This design was run with modified .lib files in place of the original ASAP7 PDK's. Gate delays, capacitances and power were changed (see the excerpt below), so these are not the results of the original ASAP7. The PDK's .lef, .gds and wire RC files are unchanged.

### config.mk
export PLATFORM = asap7
export DESIGN_NAME = pixel_stream_packer
export DESIGN_NICKNAME = d
export VERILOG_FILES = /design/src/rtl/pixel_stream_packer.sv
export SDC_FILE = /design/constraint.sdc
export NUM_CORES = 1
export LEC_CHECK = 0
export ABC_CLOCK_PERIOD_IN_PS = 210
export BUFFER_PORTS_ARGS = -buffer_cell BUFx2_ASAP7_75t_R
export CAP_MARGIN = 25
export CORE_ASPECT_RATIO = 1.25
export CORE_MARGIN = 0.5
export CORE_UTILIZATION = 51
export CORNER = TC
export DETAILED_ROUTE_END_ITERATION = 8
export GPL_TIMING_DRIVEN = 0
export PLACE_DENSITY = 0.78
export REMOVE_ABC_BUFFERS = 1
export SLEW_MARGIN = 20
export SYNTH_ARGS = -nofsm -noshare
export SYNTH_HDL_FRONTEND = slang
export SYNTH_SLANG_ARGS = --single-unit
export TC_NLDM_LIB_FILES = /design/modified/asap7sc7p5t_AO_RVT_TT_nldm_211120.lib /design/modified/asap7sc7p5t_INVBUF_RVT_TT_nldm_220122.lib /design/modified/asap7sc7p5t_OA_RVT_TT_nldm_211120.lib /design/modified/asap7sc7p5t_SIMPLE_RVT_TT_nldm_211120.lib /design/modified/asap7sc7p5t_SEQ_RVT_TT_nldm_220123.lib
### constraint.sdc
# times in ps, capacitances in fF
create_clock -name clk -period 210 [get_ports clk]
set_input_delay 10.5 -clock clk [delete_from_list [all_inputs] [get_ports clk]]
set_output_delay 10.5 -clock clk [all_outputs]
set_load 2 [all_outputs]
### src/rtl/pixel_stream_packer.sv
// Packs a raster-order pixel stream into 3-lane beats (short final beat zero-padded) for the image core.
// Latency: a beat is presented the cycle after its last lane is filled; input stalls while a beat waits on out_ready.
module pixel_stream_packer #(
    parameter int IMG_DIM    = 20,
    parameter int BIT_LENGTH = 5
) (
    input  logic                  clk,
    input  logic                  reset,
    input  logic                  start,
    input  logic [BIT_LENGTH-1:0] in_pixel,
    input  logic                  in_valid,
    output logic                  in_ready,
    output logic [BIT_LENGTH-1:0] out_pix0,
    output logic [BIT_LENGTH-1:0] out_pix1,
    output logic [BIT_LENGTH-1:0] out_pix2,
    output logic [1:0]            out_count,
    output logic                  out_valid,
    input  logic                  out_ready,
    output logic                  load_end,
    output logic                  busy,
    output logic                  frame_done
);
    localparam int TOTAL = IMG_DIM * IMG_DIM;
    localparam int CW    = $clog2(TOTAL + 1);
    localparam logic [CW-1:0] LAST_IDX = CW'(TOTAL - 1);

    localparam logic [1:0] IDLE = 2'd0;
    localparam logic [1:0] FILL = 2'd1;
    localparam logic [1:0] SEND = 2'd2;
    localparam logic [1:0] DONE = 2'd3;

    logic [1:0]            state;
    logic [1:0]            lane_idx;
    logic [CW-1:0]         pix_cnt;
    logic [BIT_LENGTH-1:0] lane0;
    logic [BIT_LENGTH-1:0] lane1;
    logic [BIT_LENGTH-1:0] lane2;
    logic [1:0]            beat_count;
    logic                  beat_last;
    logic                  accept;
    logic                  last_pix;
    logic                  beat_full;

    assign accept    = (state == FILL) && in_valid;
    assign last_pix  = (pix_cnt == LAST_IDX);
    assign beat_full = (lane_idx == 2'd2);

    always_ff @(posedge clk or negedge reset) begin
        if (!reset) begin
            state      <= IDLE;
            lane_idx   <= 2'd0;
            pix_cnt    <= '0;
            lane0      <= '0;
            lane1      <= '0;
            lane2      <= '0;
            beat_count <= 2'd0;
            beat_last  <= 1'b0;
        end else begin
            case (state)
                IDLE: begin
                    if (start) begin
                        pix_cnt    <= '0;
                        lane_idx   <= 2'd0;
                        lane0      <= '0;
                        lane1      <= '0;
                        lane2      <= '0;
                        beat_count <= 2'd0;
                        beat_last  <= 1'b0;
                        state      <= FILL;
                    end
                end
                FILL: begin
                    if (accept) begin
                        case (lane_idx)
                            2'd0:    lane0 <= in_pixel;
                            2'd1:    lane1 <= in_pixel;
                            default: lane2 <= in_pixel;
                        endcase
                        lane_idx <= lane_idx + 2'd1;
                        pix_cnt  <= pix_cnt + CW'(1);
                        // The frame's last pixel closes the beat early; unfilled lanes stay zero.
                        if (beat_full || last_pix) begin
                            beat_count <= lane_idx + 2'd1;
                            beat_last  <= last_pix;
                            state      <= SEND;
                        end
                    end
                end
                SEND: begin
                    if (out_ready) begin
                        lane_idx   <= 2'd0;
                        lane0      <= '0;
                        lane1      <= '0;
                        lane2      <= '0;
                        beat_count <= 2'd0;
                        beat_last  <= 1'b0;
                        state      <= beat_last ? DONE : FILL;
                    end
                end
                default: state <= IDLE;
            endcase
        end
    end

    assign in_ready   = (state == FILL);
    assign out_valid  = (state == SEND);
    assign out_pix0   = out_valid ? lane0 : '0;
    assign out_pix1   = out_valid ? lane1 : '0;
    assign out_pix2   = out_valid ? lane2 : '0;
    assign out_count  = beat_count;
    assign load_end   = beat_last;
    assign busy       = (state != IDLE);
    assign frame_done = (state == DONE);

endmodule

### asap7_excerpts/config.mk
# Excerpt of asap7/config.mk
# The design's config.mk overrides what is set with ?=.
export DONT_USE_CELLS          = *x1p*_ASAP7* *xp*_ASAP7*
export DONT_USE_CELLS          += SDF* ICG*
export PLACE_DENSITY ?= 0.60
export MIN_ROUTING_LAYER       ?= M2
export MIN_CLK_ROUTING_LAYER   ?= M4
export MAX_ROUTING_LAYER       ?= M7
### asap7_excerpts/tech.lef
# Excerpt of asap7/lef/asap7_tech_1x_201209.lef
LAYER M2
  TYPE ROUTING ;
  DIRECTION HORIZONTAL ;
  WIDTH 0.018 ;
  PITCH 0.045 0.036 ;
END M2
LAYER M3
  TYPE ROUTING ;
  DIRECTION VERTICAL ;
  PITCH 0.036 ;
  WIDTH 0.018 ;
END M3
LAYER M4
  TYPE ROUTING ;
  DIRECTION HORIZONTAL ;
  PITCH 0.048 ;
  WIDTH 0.024 ;
END M4
LAYER M5
  TYPE ROUTING ;
  DIRECTION VERTICAL ;
  PITCH 0.048 ;
  WIDTH 0.024 ;
END M5
LAYER M6
  TYPE ROUTING ;
  DIRECTION HORIZONTAL ;
  PITCH 0.064 ;
  WIDTH 0.032 ;
END M6
LAYER M7
  TYPE ROUTING ;
  DIRECTION VERTICAL ;
  PITCH 0.064 ;
  WIDTH 0.032 ;
  TYPE ROUTING ;
  DIRECTION VERTICAL ;
END M7
# Excerpt of asap7/lef/asap7sc7p5t_28_R_1x_220121a.lef
SITE asap7sc7p5t
  CLASS CORE ;
  SIZE 0.054 BY 0.270 ;
END asap7sc7p5t
### asap7_excerpts/setRC.tcl
# Excerpt of asap7/setRC.tcl
# kohm/um and fF/um, for estimates until the routed wires are extracted.
set_layer_rc -layer M2 -resistance 4.62311E-02 -capacitance 1.84542E-01
set_layer_rc -layer M3 -resistance 3.63251E-02 -capacitance 1.53955E-01
set_layer_rc -layer M4 -resistance 2.03083E-02 -capacitance 1.89434E-01
set_layer_rc -layer M5 -resistance 1.93005E-02 -capacitance 1.71593E-01
set_layer_rc -layer M6 -resistance 1.18619E-02 -capacitance 1.76146E-01
set_layer_rc -layer M7 -resistance 1.25311E-02 -capacitance 1.47030E-01
set_wire_rc -signal -resistance 3.23151E-02 -capacitance 1.73323E-01
set_wire_rc -clock -resistance 5.13971E-02 -capacitance 1.44549E-01
### asap7_excerpts/modified/cells.lib
/* modified .lib (not the original values) */
/* An excerpt, not the whole library; the values are the modified ones that the flow read. Cells:
   for some kinds of gate, the type with the most instances after synthesis of the first run. It
   also covers part of the worst setup path after synthesis of the first run. Some of that path's
   arcs have their delay table, with only the index points near the path's slews and loads. Where
   several tables fit an arc's edges, the slowest sets its delay; tables that set no delay on this
   path are left out. Further tables are examples, with their first few index points only. All files
   have the units and conditions of the first. Everything else is left out. */
/* /design/modified/asap7sc7p5t_AO_RVT_TT_nldm_211120.lib (modified) */
library (asap7sc7p5t_AO_RVT_TT_nldm_211120) {
  delay_model : table_lookup;
  capacitive_load_unit (1,ff);
  leakage_power_unit : "1pW";
  time_unit : "1ps";
  voltage_unit : "1V";
  input_threshold_pct_fall : 50;
  input_threshold_pct_rise : 50;
  nom_voltage : 0.7;
  output_threshold_pct_fall : 50;
  output_threshold_pct_rise : 50;
  slew_lower_threshold_pct_fall : 10;
  slew_lower_threshold_pct_rise : 10;
  slew_upper_threshold_pct_fall : 90;
  slew_upper_threshold_pct_rise : 90;
  lu_table_template (delay_template_7x7_x1) {
    variable_1 : input_net_transition;
    variable_2 : total_output_net_capacitance;
  }
  cell (AO21x1_ASAP7_75t_R) {
    area : 0.08748;
    leakage_power () {
      value : 109.2;
    }
    pin (Y) {
      direction : output;
      function : "(A1 * A2) + (B)";
      max_capacitance : 46.08;
    }
    pin (A1) {
      direction : input;
      capacitance : 0.4337;
      rise_capacitance : 0.4337;
      fall_capacitance : 0.427034;
    }
    pin (A2) {
      direction : input;
      capacitance : 0.444616;
      rise_capacitance : 0.444616;
      fall_capacitance : 0.444296;
    }
    pin (B) {
      direction : input;
      capacitance : 0.445175;
      rise_capacitance : 0.440318;
      fall_capacitance : 0.445175;
    }
  }
  cell (AO221x1_ASAP7_75t_R) {
    area : 0.1458;
    pin (Y) {
      direction : output;
      function : "(A1 * A2) + (B1 * B2) + (C)";
      max_capacitance : 46.08;
      timing () {
        related_pin : "B1";
        timing_sense : positive_unate;
        timing_type : combinational;
        when : "(A1 * !A2 * B2 * !C)";
        cell_rise (delay_template_7x7_x1) {
          index_1 ("20, 40");
          index_2 ("0.72, 1.44");
          values ( \
            "28.7727, 32.6527", \
            "34.6213, 38.5766" \
          );
        }
      }
    }
    pin (A1) {
      direction : input;
      capacitance : 0.36809;
      rise_capacitance : 0.362638;
      fall_capacitance : 0.36809;
    }
    pin (A2) {
      direction : input;
      capacitance : 0.341333;
      rise_capacitance : 0.339606;
      fall_capacitance : 0.341333;
    }
    pin (B1) {
      direction : input;
      capacitance : 0.403912;
      rise_capacitance : 0.403763;
      fall_capacitance : 0.403912;
    }
    pin (B2) {
      direction : input;
      capacitance : 0.378264;
      rise_capacitance : 0.378264;
      fall_capacitance : 0.373936;
    }
    pin (C) {
      direction : input;
      capacitance : 0.375693;
      rise_capacitance : 0.370697;
      fall_capacitance : 0.375693;
    }
  }
  cell (AOI211x1_ASAP7_75t_R) {
    area : 0.17496;
    pin (Y) {
      direction : output;
      function : "(!A1 * !B * !C) + (!A2 * !B * !C)";
      max_capacitance : 46.08;
      timing () {
        related_pin : "A2";
        timing_sense : negative_unate;
        timing_type : combinational;
        cell_rise (delay_template_7x7_x1) {
          index_1 ("20, 40");
          index_2 ("0.72, 1.44, 2.88");
          values ( \
            "17.1403, 21.691, 30.5297", \
            "19.9284, 25.1344, 34.5971" \
          );
        }
      }
    }
    pin (A1) {
      direction : input;
      capacitance : 0.640655;
      rise_capacitance : 0.634422;
      fall_capacitance : 0.640655;
    }
    pin (A2) {
      direction : input;
      capacitance : 0.705945;
      rise_capacitance : 0.693634;
      fall_capacitance : 0.705945;
    }
    pin (B) {
      direction : input;
      capacitance : 0.686924;
      rise_capacitance : 0.676231;
      fall_capacitance : 0.686924;
    }
    pin (C) {
      direction : input;
      capacitance : 0.752068;
      rise_capacitance : 0.752068;
      fall_capacitance : 0.751538;
    }
  }
}
/* /design/modified/asap7sc7p5t_INVBUF_RVT_TT_nldm_220122.lib (modified) */
library (asap7sc7p5t_INVBUF_RVT_TT_nldm_211120) {
  lu_table_template (delay_template_7x7_x1) {
    variable_1 : input_net_transition;
    variable_2 : total_output_net_capacitance;
  }
  cell (BUFx2_ASAP7_75t_R) {
    area : 0.0729;
    leakage_power () {
      value : 140.519;
    }
    pin (Y) {
      direction : output;
      function : "A";
      max_capacitance : 92.16;
    }
    pin (A) {
      direction : input;
      capacitance : 0.443452;
      rise_capacitance : 0.443452;
      fall_capacitance : 0.443411;
    }
  }
  cell (BUFx3_ASAP7_75t_R) {
    area : 0.08748;
    pin (Y) {
      direction : output;
      function : "A";
      max_capacitance : 92.16;
      timing () {
        related_pin : "A";
        timing_sense : positive_unate;
        timing_type : combinational;
        cell_rise (delay_template_7x7_x1) {
          index_1 ("10, 20");
          index_2 ("1.44, 2.88, 5.76");
          values ( \
            "12.4888, 14.2373, 17.3169", \
            "14.8915, 16.6225, 19.6815" \
          );
        }
      }
    }
    pin (A) {
      direction : input;
      capacitance : 0.52256;
      rise_capacitance : 0.52256;
      fall_capacitance : 0.52254;
    }
  }
  cell (INVx1_ASAP7_75t_R) {
    area : 0.04374;
    leakage_power () {
      value : 39.9039;
    }
    pin (Y) {
      direction : output;
      function : "!A";
      max_capacitance : 46.08;
      timing () {
        related_pin : "A";
        timing_sense : negative_unate;
        timing_type : combinational;
        cell_rise (delay_template_7x7_x1) {
          index_1 ("5, 10");
          index_2 ("0.72, 1.44, 2.88");
          values ( \
            "8.91022, 12.6952, 20.0924", \
            "11.2222, 14.9845, 22.3336" \
          );
        }
      }
    }
    pin (A) {
      direction : input;
      capacitance : 0.477345;
      rise_capacitance : 0.477345;
      fall_capacitance : 0.477128;
    }
  }
}
/* /design/modified/asap7sc7p5t_OA_RVT_TT_nldm_211120.lib (modified) */
library (asap7sc7p5t_OA_RVT_TT_nldm_211120) {
  lu_table_template (delay_template_7x7_x1) {
    variable_1 : input_net_transition;
    variable_2 : total_output_net_capacitance;
  }
  power_lut_template (power_template_7x7_x1) {
    variable_1 : input_transition_time;
    variable_2 : total_output_net_capacitance;
  }
  cell (OA21x2_ASAP7_75t_R) {
    area : 0.10206;
    leakage_power () {
      value : 152.927;
    }
    pin (Y) {
      direction : output;
      function : "(A1 * B) + (A2 * B)";
      max_capacitance : 92.16;
      timing () {
        related_pin : "A1";
        timing_sense : positive_unate;
        timing_type : combinational;
        cell_rise (delay_template_7x7_x1) {
          index_1 ("5, 10");
          index_2 ("1.44, 2.88");
          values ( \
            "14.7244, 17.2989", \
            "15.7861, 18.3588" \
          );
        }
      }
      internal_power () {
        related_pin : "B";
        when : "(!A1 * A2)";
        rise_power (power_template_7x7_x1) {
          index_1 ("5, 10");
          index_2 ("1.44, 2.88, 5.76");
          values ( \
            "0.269462, 0.282484, 0.295695", \
            "0.263718, 0.276347, 0.289896" \
          );
        }
      }
    }
    pin (A1) {
      direction : input;
      capacitance : 0.565778;
      rise_capacitance : 0.558088;
      fall_capacitance : 0.565778;
    }
    pin (A2) {
      direction : input;
      capacitance : 0.596589;
      rise_capacitance : 0.595602;
      fall_capacitance : 0.596589;
    }
    pin (B) {
      direction : input;
      capacitance : 0.584107;
      rise_capacitance : 0.584107;
      fall_capacitance : 0.576413;
    }
  }
}
/* /design/modified/asap7sc7p5t_SIMPLE_RVT_TT_nldm_211120.lib (modified) */
library (asap7sc7p5t_SIMPLE_RVT_TT_nldm_211120) {
  lu_table_template (delay_template_7x7_x1) {
    variable_1 : input_net_transition;
    variable_2 : total_output_net_capacitance;
  }
  power_lut_template (power_template_7x7_x1) {
    variable_1 : input_transition_time;
    variable_2 : total_output_net_capacitance;
  }
  cell (AND3x1_ASAP7_75t_R) {
    area : 0.08748;
    leakage_power () {
      value : 81.6156;
    }
    pin (Y) {
      direction : output;
      function : "(A * B * C)";
      max_capacitance : 46.08;
      timing () {
        related_pin : "A";
        timing_sense : positive_unate;
        timing_type : combinational;
        cell_rise (delay_template_7x7_x1) {
          index_1 ("5, 10, 20");
          index_2 ("0.72, 1.44, 2.88");
          values ( \
            "14.6751, 17.2094, 21.5433", \
            "15.5433, 18.1092, 22.3934", \
            "17.4636, 19.9557, 24.2821" \
          );
        }
      }
    }
    pin (A) {
      direction : input;
      capacitance : 0.454111;
      rise_capacitance : 0.453609;
      fall_capacitance : 0.454111;
    }
    pin (B) {
      direction : input;
      capacitance : 0.425822;
      rise_capacitance : 0.425822;
      fall_capacitance : 0.416648;
    }
    pin (C) {
      direction : input;
      capacitance : 0.425263;
      rise_capacitance : 0.425263;
      fall_capacitance : 0.415243;
    }
  }
  cell (NAND2x1_ASAP7_75t_R) {
    area : 0.08748;
    leakage_power () {
      value : 81.1996;
    }
    pin (Y) {
      direction : output;
      function : "(!A) + (!B)";
      max_capacitance : 46.08;
      timing () {
        related_pin : "A";
        timing_sense : negative_unate;
        timing_type : combinational;
        cell_rise (delay_template_7x7_x1) {
          index_1 ("5, 10");
          index_2 ("0.72, 1.44, 2.88");
          values ( \
            "6.95266, 8.93867, 12.8123", \
            "8.10197, 10.1532, 14.0139" \
          );
        }
      }
      internal_power () {
        related_pin : "B";
        rise_power (power_template_7x7_x1) {
          index_1 ("5, 10, 20");
          index_2 ("0.72, 1.44, 2.88");
          values ( \
            "0.16675, 0.173383, 0.178755", \
            "0.16019, 0.165387, 0.171398", \
            "0.1537, 0.157654, 0.163644" \
          );
        }
      }
    }
    pin (A) {
      direction : input;
      capacitance : 0.950576;
      rise_capacitance : 0.950576;
      fall_capacitance : 0.915812;
    }
    pin (B) {
      direction : input;
      capacitance : 0.950718;
      rise_capacitance : 0.949289;
      fall_capacitance : 0.950718;
    }
  }
  cell (NOR2x1_ASAP7_75t_R) {
    area : 0.08748;
    leakage_power () {
      value : 99.296;
    }
    pin (Y) {
      direction : output;
      function : "(!A * !B)";
      max_capacitance : 46.08;
      timing () {
        related_pin : "A";
        timing_sense : negative_unate;
        timing_type : combinational;
        cell_rise (delay_template_7x7_x1) {
          index_1 ("5, 10");
          index_2 ("0.72, 1.44, 2.88");
          values ( \
            "12.06, 15.7057, 22.8878", \
            "14.0138, 17.6883, 24.9077" \
          );
        }
      }
    }
    pin (A) {
      direction : input;
      capacitance : 0.730993;
      rise_capacitance : 0.703532;
      fall_capacitance : 0.730993;
    }
    pin (B) {
      direction : input;
      capacitance : 0.742541;
      rise_capacitance : 0.742541;
      fall_capacitance : 0.740738;
    }
  }
  cell (OR4x1_ASAP7_75t_R) {
    area : 0.10206;
    leakage_power () {
      value : 112.81;
    }
    pin (Y) {
      direction : output;
      function : "(A) + (B) + (C) + (D)";
      max_capacitance : 46.08;
      timing () {
        related_pin : "C";
        timing_sense : positive_unate;
        timing_type : combinational;
        cell_fall (delay_template_7x7_x1) {
          index_1 ("20, 40, 80");
          index_2 ("0.72, 1.44, 2.88, 5.76");
          values ( \
            "35.1393, 38.8166, 44.7467, 54.6873", \
            "38.6118, 42.2773, 48.1977, 58.1185", \
            "44.0142, 47.8435, 53.995, 64.1506" \
          );
        }
      }
    }
    pin (A) {
      direction : input;
      capacitance : 0.524634;
      rise_capacitance : 0.524634;
      fall_capacitance : 0.521398;
    }
    pin (B) {
      direction : input;
      capacitance : 0.485632;
      rise_capacitance : 0.476145;
      fall_capacitance : 0.485632;
    }
    pin (C) {
      direction : input;
      capacitance : 0.482044;
      rise_capacitance : 0.472586;
      fall_capacitance : 0.482044;
    }
    pin (D) {
      direction : input;
      capacitance : 0.499164;
      rise_capacitance : 0.488217;
      fall_capacitance : 0.499164;
    }
  }
  cell (OR5x1_ASAP7_75t_R) {
    area : 0.11664;
    pin (Y) {
      direction : output;
      function : "(A) + (B) + (C) + (D) + (E)";
      max_capacitance : 46.08;
      timing () {
        related_pin : "D";
        timing_sense : positive_unate;
        timing_type : combinational;
        cell_fall (delay_template_7x7_x1) {
          index_1 ("10, 20");
          index_2 ("0.72, 1.44, 2.88");
          values ( \
            "41.2433, 45.3326, 51.8612", \
            "43.0621, 47.1353, 53.6863" \
          );
        }
      }
    }
    pin (A) {
      direction : input;
      capacitance : 0.454662;
      rise_capacitance : 0.454662;
      fall_capacitance : 0.453461;
    }
    pin (B) {
      direction : input;
      capacitance : 0.413307;
      rise_capacitance : 0.403177;
      fall_capacitance : 0.413307;
    }
    pin (C) {
      direction : input;
      capacitance : 0.411845;
      rise_capacitance : 0.401425;
      fall_capacitance : 0.411845;
    }
    pin (D) {
      direction : input;
      capacitance : 0.4124;
      rise_capacitance : 0.402196;
      fall_capacitance : 0.4124;
    }
    pin (E) {
      direction : input;
      capacitance : 0.445231;
      rise_capacitance : 0.434288;
      fall_capacitance : 0.445231;
    }
  }
  cell (TIEHIx1_ASAP7_75t_R) {
    area : 0.04374;
    leakage_power () {
      value : 0.648856;
    }
    pin (H) {
      direction : output;
      function : "1";
    }
  }
  cell (XOR2x2_ASAP7_75t_R) {
    area : 0.16038;
    leakage_power () {
      value : 299.119;
    }
    pin (Y) {
      direction : output;
      function : "(A * !B) + (!A * B)";
      max_capacitance : 92.16;
      timing () {
        related_pin : "A";
        timing_sense : positive_unate;
        timing_type : combinational;
        when : "!B";
        cell_rise (delay_template_7x7_x1) {
          index_1 ("5, 10");
          index_2 ("1.44, 2.88");
          values ( \
            "20.3816, 23.8383", \
            "21.449, 24.9032" \
          );
        }
      }
    }
    pin (A) {
      direction : input;
      capacitance : 0.672211;
      rise_capacitance : 0.612577;
      fall_capacitance : 0.672211;
    }
    pin (B) {
      direction : input;
      capacitance : 0.709583;
      rise_capacitance : 0.709583;
      fall_capacitance : 0.703966;
    }
  }
}
/* /design/modified/asap7sc7p5t_SEQ_RVT_TT_nldm_220123.lib (modified) */
library (asap7sc7p5t_SEQ_RVT_TT_nldm_220123) {
  lu_table_template (delay_template_7x7) {
    variable_1 : input_net_transition;
    variable_2 : total_output_net_capacitance;
  }
  power_lut_template (passive_power_template_7x1) {
    variable_1 : input_transition_time;
  }
  cell (DFFASRHQNx1_ASAP7_75t_R) {
    area : 0.37908;
    leakage_power () {
      value : 386.664;
    }
    pin (QN) {
      direction : output;
      function : "IQN";
      max_capacitance : 46.08;
      timing () {
        related_pin : "CLK";
        timing_sense : non_unate;
        timing_type : rising_edge;
        cell_fall (delay_template_7x7) {
          index_1 ("5, 10");
          index_2 ("1.44, 2.88, 5.76");
          values ( \
            "41.8558, 48.3956, 58.0646", \
            "43.0977, 49.6407, 59.3096" \
          );
        }
      }
    }
    pin (CLK) {
      direction : input;
      capacitance : 0.407351;
      rise_capacitance : 0.407351;
      fall_capacitance : 0.405764;
      internal_power () {
        when : "(!D * !RESETN * !SETN * !QN)";
        rise_power (passive_power_template_7x1) {
          index_1 ("5, 10");
          values ( \
            "0.312406, 0.309006" \
          );
        }
      }
    }
    pin (D) {
      direction : input;
      capacitance : 0.494278;
      rise_capacitance : 0.494278;
      fall_capacitance : 0.491704;
    }
    pin (RESETN) {
      direction : input;
      capacitance : 0.651015;
      rise_capacitance : 0.651015;
      fall_capacitance : 0.648845;
    }
    pin (SETN) {
      direction : input;
      capacitance : 0.949916;
      rise_capacitance : 0.947971;
      fall_capacitance : 0.949916;
    }
    ff (IQN,IQNN) {
      clear : "!SETN";
      clocked_on : "CLK";
      next_state : "!D";
      preset : "!RESETN";
    }
  }
}
The following results are with the modified .lib, not the original.
* Use of the excerpt's cells after synthesis of the first run
** Instances and area
- DFFASRHQNx1 :: number 31, area of all instances 11.751 um2
- NAND2x1 :: number 22, area of all instances 1.925 um2
- NOR2x1 :: number 17, area of all instances 1.487 um2
- OA21x2 :: number 16, area of all instances 1.633 um2
- AND3x1 :: number 12, area of all instances 1.050 um2
- INVx1 :: number 10, area of all instances 0.437 um2
- BUFx2 :: number 9, area of all instances 0.656 um2
- OR4x1 :: number 6, area of all instances 0.612 um2
- XOR2x2 :: number 4, area of all instances 0.642 um2
- AO21x1 :: number 4, area of all instances 0.350 um2
- OR5x1 :: number 2, area of all instances 0.233 um2
- BUFx3 :: number 2, area of all instances 0.175 um2
- AOI211x1 :: number 1, area of all instances 0.175 um2
- AO221x1 :: number 1, area of all instances 0.146 um2
- TIEHIx1 :: number 1, area of all instances 0.044 um2
- other types (13) :: number 34, area of all instances 3.470 um2
- all cells :: number 172, area of all instances 24.786 um2

* Slew, load and delay along the worst setup path after synthesis of the first run
No wires, ideal clock.
** Launch
- Path kind :: reg2reg
- Launch clock arrival :: 0.0 ps
** Arcs
- DFFASRHQNx1 :: pins CLK -> QN, edge in and out rise -> fall, input transition 0.0 ps, output load 2.27 fF, arc delay 44.4 ps, arrival at the output 44.4 ps
- OR4x1 :: pins C -> Y, edge in and out fall -> fall, input transition 24.3 ps, output load 1.81 fF, arc delay 41.1 ps, arrival at the output 85.5 ps
- OR5x1 :: pins D -> Y, edge in and out fall -> fall, input transition 19.5 ps, output load 2.39 fF, arc delay 51.4 ps, arrival at the output 136.8 ps
- AOI211x1 :: pins A2 -> Y, edge in and out fall -> rise, input transition 25.4 ps, output load 1.09 fF, arc delay 20.3 ps, arrival at the output 157.2 ps
- AO221x1 :: pins B1 -> Y, edge in and out rise -> rise, input transition 25.5 ps, output load 0.52 fF, arc delay 29.3 ps, arrival at the output 186.5 ps
- BUFx3 :: pins A -> Y, edge in and out rise -> rise, input transition 12.5 ps, output load 0.49 fF, arc delay 11.9 ps, arrival at the output 198.4 ps
** End of the path
- Arrival :: 198.4 ps
- Required time :: 197.0 ps
- Path slack :: -1.5 ps

The following results are with the modified .lib, not the original.
==> results of run 1 <==
[sequential cells by signal, summed over array words and instances (netlist names)]
register,flops
lane_idx,2
lane1,5
lane2,5
state,2
load_end,1
pix_cnt,9
out_count,2
lane0,5
[cell usage after synthesis (2+ instances only)]
library cell and n:
OR5x1 2, NAND2x1 22, XOR2x2 4, BUFx2 9
AND2x2 5, BUFx3 2, OR4x1 6, AND4x1 4
OAI21x1 4, INVx2 2, INVx1 10, AO21x2 2
AND3x1 12, OA211x2 4, XNOR2x2 2, OA21x2 16
AO21x1 4, NOR2x1 17, DFFASRHQNx1 31, OR3x1 6
[area by class of cell]
cell class	instances	area (µm²)
timing repair buffer	47	3.88
clock buffer	8	0.671
inverter	13	0.642
sequential	31	11.8
fill	251	15.0
tap	56	1.63
multi-input combinational	116	11.6
tie	31	1.36
[worst reg2reg max path, stage delays in order, from the launching register on]
cell and delay (ps):
DFFASRHQNx1 49, OR4x1 41, BUFx3 16, OR4x2 46, XOR2x2 33, AND2x2 12
[power breakdown]
group,internal [mW],total [mW],leakage (nW),switching (mW)
Sequential,0.308,0.362,6.87,0.0534
Combinational,0.386,0.623,16.1,0.237
Clock,0.0619,0.115,0.703,0.0529
Total,0.756,1.10,23.7,0.344
[worst paths after layout]
kind / start / endpoint / cells past startpoint
worst max register to register: pix_cnt[0] / pix_cnt[5] / 5
worst max-delay path: pix_cnt[0] / pix_cnt[5] / 5
min in group clk: in_pixel[1] / lane1[1] / 3
worst min register to register: lane0[0] / lane0[0] / 2
max in group asynchronous: reset / load_end / 2
worst min-delay path: reset / lane0[2] / 2
[timing repair]
action	CTS	global route
setup buffers	6	9
resized for setup	5	0
hold buffers	1	0
hold endpoints to repair	31	0
pin swaps	2	10
endpoints found under the setup margin	39	17
[placed cells by master (no fill, tap or decap), types with 6 or more instances in the layout]
cell type,count
AND3x1,12
BUFx2,38
BUFx3,11
DFFASRHQNx1,31
INVx1,9
NAND2x1,21
NOR2x1,17
OA21x2,16
OR3x1,6
TIEHIx1,31
[routing by layer]
metal,GRT usage,wire length (µm),up-vias
M1,-,-,693
M2,0.188,148,978
M3,0.171,218,90
M4,0.0252,29,29
M5,0.0336,17,0
M6,0,0,0
M7,0,0,-
[cells by family after synthesis]
logic type,Yosys count,share of synthesized area
and+or+nand+nor,76,0.278
AOI/OAI and AO/OA,34,0.149
DFF,31,0.474
buffers and inverters,24,0.0588
xor gates and xnor gates,6,0.0388
other,1,0.00176
==> results.md, run 1 <==
* Power Density at 34,800 nW/µm²
* Share of cells above drive strength 1 at 0.398
* Synth unique cells at 28
* TritonRoute pass-1 iters at 4
* Max frequency at about 4.8 GHz
* Clk sink count at 31
* Synth warn at 1
* Crit-path slowest cell: DFFASRHQNx1
* Mapped Cells at ~170
* HP Class: primary input to async pin
* Worst EP arrival at 230 ps
* Site Rows at 28
* Initial DRC Count at 45
* CTS clock-pin slew for the worst setup and hold paths at just under 20 ps
* Maximum fanout along the worst path at 5
* Placed cell area at 29.2 µm²
* Synth Cell Area at 24.8 µm²
* Delay-heaviest family, CP: simple AND/OR/NAND/NOR gates
* Max_cap viols at 0
* Final critical-path share of the clock period at 0.993
* Post-layout min period at 209 ps
* Vias after detailed routing at 1,790
* Port bufs at 31
* Antenna Cells at 0
* Setup Crit Path Kind: register to register
* FF-to-FF setup slack at 1 ps
* Routed wire length at about 410 µm
* Core Box Area at between 40 and 50 µm²
* Crit-path max cell delay at 49 ps
* Top_reg_cell synth: DFFASRHQNx1
* Hold WS at 0.975 ps
* TritonCTS buffer count at 5
* Final ANT Viol Nets at 0
* DP Wirelength at about 290 µm
* Clock H-tree levels at 2
* Cell accounting for the most synthesized area: DFFASRHQNx1
* First-pass GRT wire length at 670 µm
* Synth async-reset ratio at 1.00
* Clock Root Buffer: BUFx2
* Clock Latency Late Sink at 34 ps
* Final count of negative-setup-slack endpoints at 0
* Critical Path, Cell by Cell: OR4x1 -> BUFx3 -> OR4x2 -> XOR2x2 -> AND2x2
* Avg Vias per Cell at 5.93
* I/O pin total at 32
* Area added between synthesis and finish at 27.4%
* Initial Util at 0.533
* Placed instance count at 278
* Synthesized area per cell at 0.144 µm²
* Final #Nets at 255
* CP required at roughly 230 ps
* Slew Viols, Final at 0
* Crit end category: register
* Worst Skew at 2.69 ps
* Residual DRC at 0
* Maximum VDD drop at 7.61 mV
* Setup TNS at 0 ps
* Worst setup margin at 1.40 ps
* Routability cong. at 0.493
* Vias in the first global route at 1,578
* Seq/Total Area, Yosys at 0.474
* Fin. Hold Viols at 0
* Final Util at 0.678
* Status: finished clean
* Finished Cell Area at 31.6 µm²
* Finished Layout Cells at between 300 and 400
* Unrepaired setup endpoints after global routing: true
* GR Util All Layers at 0.0850
* Global route overflow at 0
* Largest net degree at the start of global routing at 32
* Yosys top cell area share at 0.474
* Horiz. Die Dim at between 7 and 8 µm
* CP bufs+invs at 1
* Synth top area cells: DFFASRHQNx1, NAND2x1, OA21x2, NOR2x1, AND3x1
* Max-slew headroom at 0.721
* Worst slew pin tran at 89.4 ps
* Placement Setup Slack at -59.4 ps
* Leak at between 20 and 25 nW
* Routed len/inst at 1.36 µm
* CTS tree: done
* Die area at roughly 64 µm²
* Power Total at 1.10 mW
* CP Launch Type: register
* CTS max path bufs at 2
* Die extent in y at a little under 9 µm
* #FFs+latches synth at 31
No activity file was read; power rests on OpenSTA's default activity.
==> run 2: changes to the inputs <==
CORE_UTILIZATION = 39   (was 51)
PLACE_DENSITY = 0.63   (was 0.78)
TNS_END_PERCENT = 30   (was unset)
The following results are with the modified .lib, not the original.
==> run 2 against run 1 <==
Setup slack improved by 2.7 ps. Clock power grew 92%. Critical endpoint is now lane1[4]. Clock-buffer cell count is 1 lower. Register-to-register slack gained 3 ps. Sequential cell count did not move. Routed wire length grew 7.0%. Critical path type unchanged. The flow now finishes with violations (negative hold slack).
==> results.md, run 2 (synthesized netlist as in run 1, its figures left out) <==
* Status: finished, violations left (was finished clean)
* Failing checks: negative hold slack
* FF-to-FF End: lane1[4] (was pix_cnt[5])
* Residual DRC at 0 (unchanged)
* Filler cells at 343 (was 251)
* CTS tree: done (unchanged)
* Commonest non-fill, non-tap cell in the layout: BUFx2 (unchanged)
* Share of cells above drive strength 1 at 0.398 (unchanged)
* Clock Latency Late Sink at 36 ps (was 34 ps)
* Power Density at 36,900 nW/µm² (was 34,800 nW/µm²)
* Vias after detailed routing at 1,791 (was 1,790)
* First-pass GRT wire length at 711 µm (was 670 µm)
* FF-to-FF Start: state[0] (was pix_cnt[0])
* Global route overflow at 0 (unchanged)
* Core Box Area at 61.1 µm² (was 46.5 µm²)
* HP Class: primary input to async pin (unchanged)
* Most frequent cells in the layout: BUFx2, DFFASRHQNx1, TIEHIx1, NAND2x1, NOR2x1 (unchanged)
* Fin. Hold Viols at 3 (was 0)
* Critical Path, Cell by Cell: BUFx6f -> NAND2x1 -> OA211x2 -> OR4x2 -> NAND2x1 -> OA21x2 (was OR4x1 -> BUFx3 -> OR4x2 -> XOR2x2 -> AND2x2)
* CTS max path bufs at 2 (unchanged)
* Leak at 24.5 nW (was 23.7 nW)
* Setup Crit Path Kind: register to register (unchanged)
* Maximum VDD drop at 8.15 mV (was 7.61 mV)
* Final count of negative-setup-slack endpoints at 0 (unchanged)
* Initial DRC Count at 29 (was 45)
* Initial Util at 0.406 (was 0.533)
* Delay-heaviest family, CP: simple AND/OR/NAND/NOR gates (unchanged)
* Largest net degree at the start of global routing at 32 (unchanged)
* Avg Vias per Cell at 5.78 (was 5.93)
* Site Rows at 32 (was 28)
* Switching Fraction at 0.293 (was 0.313)
* Routability cong. at 0.518 (was 0.493)
* Final #Nets at 255 (unchanged)
* Share of total power in the clock network at 0.185 (was 0.104)
* Clk sink count at 31 (unchanged)
* Post-layout min period at 206 ps (was 209 ps)
* Antenna Cells at 0 (unchanged)
* Int Power at 0.844 mW (was 0.756 mW)
* CP required at 233 ps (was 232 ps)
* Horiz. Die Dim at 8.13 µm (was 7.24 µm)
* Area added between synthesis and finish at 30.6% (was 27.4%)
* Crit-path max cell delay at 57 ps (was 49 ps)
* Max frequency at 4.86 GHz (was 4.79 GHz)
* Die area at 80.6 µm² (was 63.6 µm²)
* Port bufs at 31 (unchanged)
* Final ANT Viol Nets at 0 (unchanged)
* Hold WS at -1.95 ps (was 0.975 ps)
* Worst slew pin tran at 94.5 ps (was 89.4 ps)
* Crit path launch: state[0] (was pix_cnt[0])
* Routed len/inst at 1.42 µm (was 1.36 µm)
* Unrepaired setup endpoints after global routing: true (unchanged)
* Sw power at 0.349 mW (was 0.344 mW)
* CP most frequent cell: NAND2x1
* Clock H-tree levels at 2 (unchanged)
* Worst Skew at 3.13 ps (was 2.69 ps)
* CTS clock-pin slew for the worst setup and hold paths at 22 ps (was 20 ps)
* Placed cell area at 29.4 µm² (was 29.2 µm²)
* Worst EP arrival at 229 ps (was 230 ps)
* Max reg flops at 9 (unchanged)
* Seq pwr share at 0.302 (was 0.329)
* I/O pin total at 32 (unchanged)
* GR Util All Layers at 0.0702 (was 0.0850)
* Crit-path slowest cell: OR4x2 (was DFFASRHQNx1)
* Power Total at 1.19 mW (was 1.10 mW)
* R2R depth at 6 (was 5)
* TritonRoute pass-1 iters at 4 (unchanged)
* DP Wirelength at 290 µm (was 288 µm)
* Crit end category: register (unchanged)
* Max-slew headroom at 0.705 (was 0.721)
* Max_cap viols at 0 (unchanged)
* CP Launch Type: register (unchanged)
* CP bufs+invs at 1 (unchanged)
* Maximum fanout along the worst path at 10 (was 5)
* Clock Root Buffer: BUFx2 (unchanged)
* TritonCTS buffer count at 5 (unchanged)
* Most flop-heavy register: pix_cnt (unchanged)
* Die extent in y at 9.91 µm (was 8.79 µm)
* Finished Cell Area at 32.4 µm² (was 31.6 µm²)
* Vias in the first global route at 1,570 (was 1,578)
* Routed wire length at 441 µm (was 412 µm)
* Slew Viols, Final at 0 (unchanged)
* Final critical-path share of the clock period at 0.980 (was 0.993)
* Combinational Power Share at 0.513 (was 0.567)
* FF-to-FF setup slack at 4 ps (was 1 ps)
[run 2: cell types whose count changed in the layout (fill, tap and decap cells not counted), sizes merged]
cell,delta
INV,+1
BUF,-1
[run 2: through the flow]
step                instances  setup WS [ps]  hold slack (ps)  utilization  TNS (ps)
floorplan                 191          -38.1            -4.74            -      -544
global placement          286          -66.2             31.1        0.481     -1202
detailed placement        286          -65.9             31.7        0.481     -1195
CTS                       303          0.395            0.540        0.519         0
global route              310         -0.220            0.659        0.530    -0.220
finish                    310           4.14            -1.95        0.530         0
[run 2: worst max path at each step]
stage,endpoint,cells after the start
after floorplan,out_count[0],6
after global placement,out_count[1],6
after detailed placement,out_count[1],6
after CTS,lane2[1],6
after global routing,lane1[3],6
final,lane1[4],6
[run 2: area by class of cell]
class                           count  area [µm²]  area share
Inverter                           13       0.642      0.0198
Clock buffer                        7        1.24      0.0383
Timing Repair Buffer               47        3.82       0.118
Tie cell                           31        1.36      0.0419
Multi-Input combinational cell    116        11.6       0.359
Sequential cell                    31        11.8       0.363
Clock inverter                      1      0.0729     0.00225
Tap cell                           64        1.87      0.0576
[run 2: power groups by stage]
stage	Clock, mW	Sequential, mW	Combinational [mW]
3_3_place_gp	0	0.382	0.513
2_1_floorplan	0	0.372	0.441
6_report	0.221	0.361	0.612
4_1_cts	0.223	0.360	0.576
5_1_grt	0.229	0.366	0.638
3_5_place_dp	0	0.382	0.515
[run 2: what timing repair did]
action                                 in CTS  in global routing
cloned                                      0                  0
setup buffers                               8                  3
endpoints found under the hold margin      31                 12
gates resized for setup                     5                  2
setup endpoints to repair                  39                 18
hold buffers                                1                  4
pin swaps                                   2                  3
[run 2: per-layer routing]
layer	up-vias	global-route usage	routed length [µm]
M7	-	0	0
M6	0	0	0
M5	0	0.0235	11
M4	16	0.0266	34
M3	76	0.140	223
M2	1006	0.153	172
M1	693	-	-
==> run 3: changes to the inputs <==
CORE_ASPECT_RATIO = 1.4   (was 1.25)
The following results are with the modified .lib, not the original.
==> run 3 against run 2 <==
The flow now finishes without violations. Sequential cell count unchanged. Via count down 5.2%. Critical endpoint is now state[1]. Critical path type unchanged. Combinational power shrank 1%. Largest power group unchanged. Register-to-register slack barely moved. First-iteration DRC count shrank 17%. Maximum frequency fell by 0.71%. Die area increased by 0.15%. Final cell count decreased by 1.3%. Global-route usage is 0.090 points lower. Setup slack got worse by 1.5 ps.
==> results.md, run 3 (synthesized netlist as in run 1, its figures left out) <==
* Most frequent cells in the layout: BUFx2, DFFASRHQNx1, TIEHIx1, NAND2x1, NOR2x1 (unchanged)
* GR M4 Demand/Resource at 0.0238 (was 0.0266)
* Horiz. Die Dim at 7.74 µm (was 8.13 µm)
* Routed len/inst at 1.37 µm (was 1.42 µm)
* Port bufs at 31 (unchanged)
* Avg Vias per Cell at 5.55 (was 5.78)
* Worst EP arrival at 228 ps (was 229 ps)
* Core Box Area at 61.5 µm² (was 61.1 µm²)
* Clock Root Buffer: BUFx2 (unchanged)
* FF-to-FF End: state[1] (was lane1[4])
* Hold WS at 1.74 ps (was -1.95 ps)
* DP Wirelength at 300 µm (was 290 µm)
* Final Util at 0.508 (was 0.530)
* First-pass GRT wire length at 702 µm (was 711 µm)
* Largest net degree at the start of global routing at 32 (unchanged)
* CP bufs+invs at 0 (was 1)
* Post-layout min period at 207 ps (was 206 ps)
* Max_cap viols at 0 (unchanged)
* Routed wire length at 419 µm (was 441 µm)
* CTS clock-pin slew for the worst setup and hold paths at 20 ps (was 22 ps)
* Initial DRC Count at 24 (was 29)
* Share of total power in the clock network at 0.092 (was 0.185)
* R2R depth at 4 (was 6)
* Commonest non-fill, non-tap cell in the layout: BUFx2 (unchanged)
* Global route overflow at 0 (unchanged)
* Placed instance count at 290 (was 286)
* Crit end category: register (unchanged)
* Worst slew pin tran at 89.6 ps (was 94.5 ps)
* Leak at 22.3 nW (was 24.5 nW)
* I/O pin total at 32 (unchanged)
* Status: finished clean (was finished, violations left)
* Switching Fraction at 0.316 (was 0.293)
* Antenna Cells at 0 (unchanged)
* Int Power at 0.730 mW (was 0.844 mW)
* Vias in the first global route at 1,530 (was 1,570)
* Routability cong. at 0.511 (was 0.518)
* Most flop-heavy register: pix_cnt (unchanged)
* Area added between synthesis and finish at 25.9% (was 30.6%)
* HP Class: primary input to async pin (unchanged)
* Final ANT Viol Nets at 0 (unchanged)
* Die extent in y at 10.4 µm (was 9.91 µm)
* Clk sink count at 31 (unchanged)
* Max frequency at 4.82 GHz (was 4.86 GHz)
* Crit-path slowest cell: DFFASRHQNx1 (was OR4x2)
* CP required at 231 ps (was 233 ps)
* Finished Layout Cells at 306 (was 310)
* Sw power at 0.337 mW (was 0.349 mW)
* Maximum VDD drop at 6.64 mV (was 8.15 mV)
* Clock Latency Late Sink at 34 ps (was 36 ps)
* CP Launch Type: register (unchanged)
* GR Util All Layers at 0.0693 (was 0.0702)
* TritonRoute pass-1 iters at 4 (unchanged)
* Residual DRC at 0 (unchanged)
* M2 Use GR at 0.156 (was 0.153)
* Delay-heaviest family, CP: simple AND/OR/NAND/NOR gates (unchanged)
* Busiest grt layer: M2 (unchanged)
* Clock H-tree levels at 2 (unchanged)
* Crit-path max cell delay at 50 ps (was 57 ps)
* Combinational Power Share at 0.568 (was 0.513)
* Setup Crit Path Kind: register to register (unchanged)
* Unrepaired setup endpoints after global routing: true (unchanged)
* Fin. Hold Viols at 0 (was 3)
* Critical Path, Cell by Cell: OR4x1 -> OR5x1 -> AOI211x1 -> AO221x1 (was BUFx6f -> NAND2x1 -> OA211x2 -> OR4x2 -> NAND2x1 -> OA21x2)
* FF-to-FF setup slack at 3 ps (was 4 ps)
* Initial Util at 0.403 (was 0.406)
* FF-to-FF Start: pix_cnt[2] (was state[0])
* M3 Resource Use GR at 0.137 (was 0.140)
* Filler cells at 353 (was 343)
* Vias after detailed routing at 1,697 (was 1,791)
* Final count of negative-setup-slack endpoints at 0 (unchanged)
* Maximum fanout along the worst path at 4 (was 10)
* Worst Skew at 2.60 ps (was 3.13 ps)
* Site Rows at 34 (was 32)
* Seq pwr share at 0.340 (was 0.302)
* Max reg flops at 9 (unchanged)
* TritonCTS buffer count at 5 (unchanged)
* Share of cells above drive strength 1 at 0.382 (was 0.398)
* Final #Nets at 248 (was 255)
* CTS max path bufs at 2 (unchanged)
* Power Total at 1.07 mW (was 1.19 mW)
* Max-slew headroom at 0.720 (was 0.705)
* Slew Viols, Final at 0 (unchanged)
* CTS tree: done (unchanged)
* Power Density at 34,200 nW/µm² (was 36,900 nW/µm²)
* Die area at 80.7 µm² (was 80.6 µm²)
* Final critical-path share of the clock period at 0.987 (was 0.980)
## run 3: layout make-up
| type | instances | area [µm²] | share of cell area |
|---|---|---|---|
| multi-input combinational | 116 | 11.6 | 0.373 |
| inverter | 13 | 0.656 | 0.0210 |
| clock inverter | 1 | 0.0729 | 0.00234 |
| timing repair buffer | 40 | 3.27 | 0.105 |
| tap | 68 | 1.98 | 0.0636 |
| tie | 31 | 1.36 | 0.0435 |
| sequential | 31 | 11.8 | 0.377 |
| clock buffer | 6 | 0.481 | 0.0154 |
## run 3: per-layer routing
metal | vias to the layer above | wire, µm
M6 | 0 | 0
M5 | 0 | 10
M1 | 678 | -
M4 | 14 | 35
M7 | - | 0
M2 | 925 | 159
M3 | 80 | 214
## run 3: worst max-delay path by stage
stage | startpoint | end | slack (ps) | depth (start not counted)
after floorplan | state[1] | out_count[0] | -38 | 6
after global placement | state[1] | out_count[1] | -63 | 6
after detailed placement | state[1] | out_count[1] | -61 | 6
after CTS | state[0] | lane0[0] | 0.4 | 6
after global routing | pix_cnt[2] | state[1] | -2 | 4
final | pix_cnt[2] | state[1] | 3 | 4
## run 3: metrics by stage
stage / setup WS [ps] / TNS, ps / area (µm²)
3_3_place_gp: -63.4 / -1148 / 29.5
2_1_floorplan: -38.1 / -544 / 25.3
4_1_cts: 0.395 / 0 / 30.7
5_1_grt: -2.23 / -3.22 / 31.2
6_report: 2.67 / 0 / 31.2
3_5_place_dp: -61.2 / -1081 / 29.5
## run 3: what timing repair did
| item | in CTS | in global routing |
|---|---|---|
| hold buffers | 1 | 0 |
| pin swaps | 2 | 5 |
| setup buffers | 4 | 4 |
| gates resized for setup | 5 | 1 |
| setup endpoints to repair | 39 | 18 |
| hold endpoints to repair | 31 | 0 |
## run 3: power groups by stage
| stage | clock [mW] | combinational (mW) | sequential [mW] |
|---|---|---|---|
| after floorplan | 0 | 0.441 | 0.372 |
| after global placement | 0 | 0.513 | 0.382 |
| after detailed placement | 0 | 0.514 | 0.382 |
| after CTS | 0.101 | 0.555 | 0.364 |
| after global routing | 0.106 | 0.631 | 0.369 |
| final | 0.0981 | 0.606 | 0.363 |
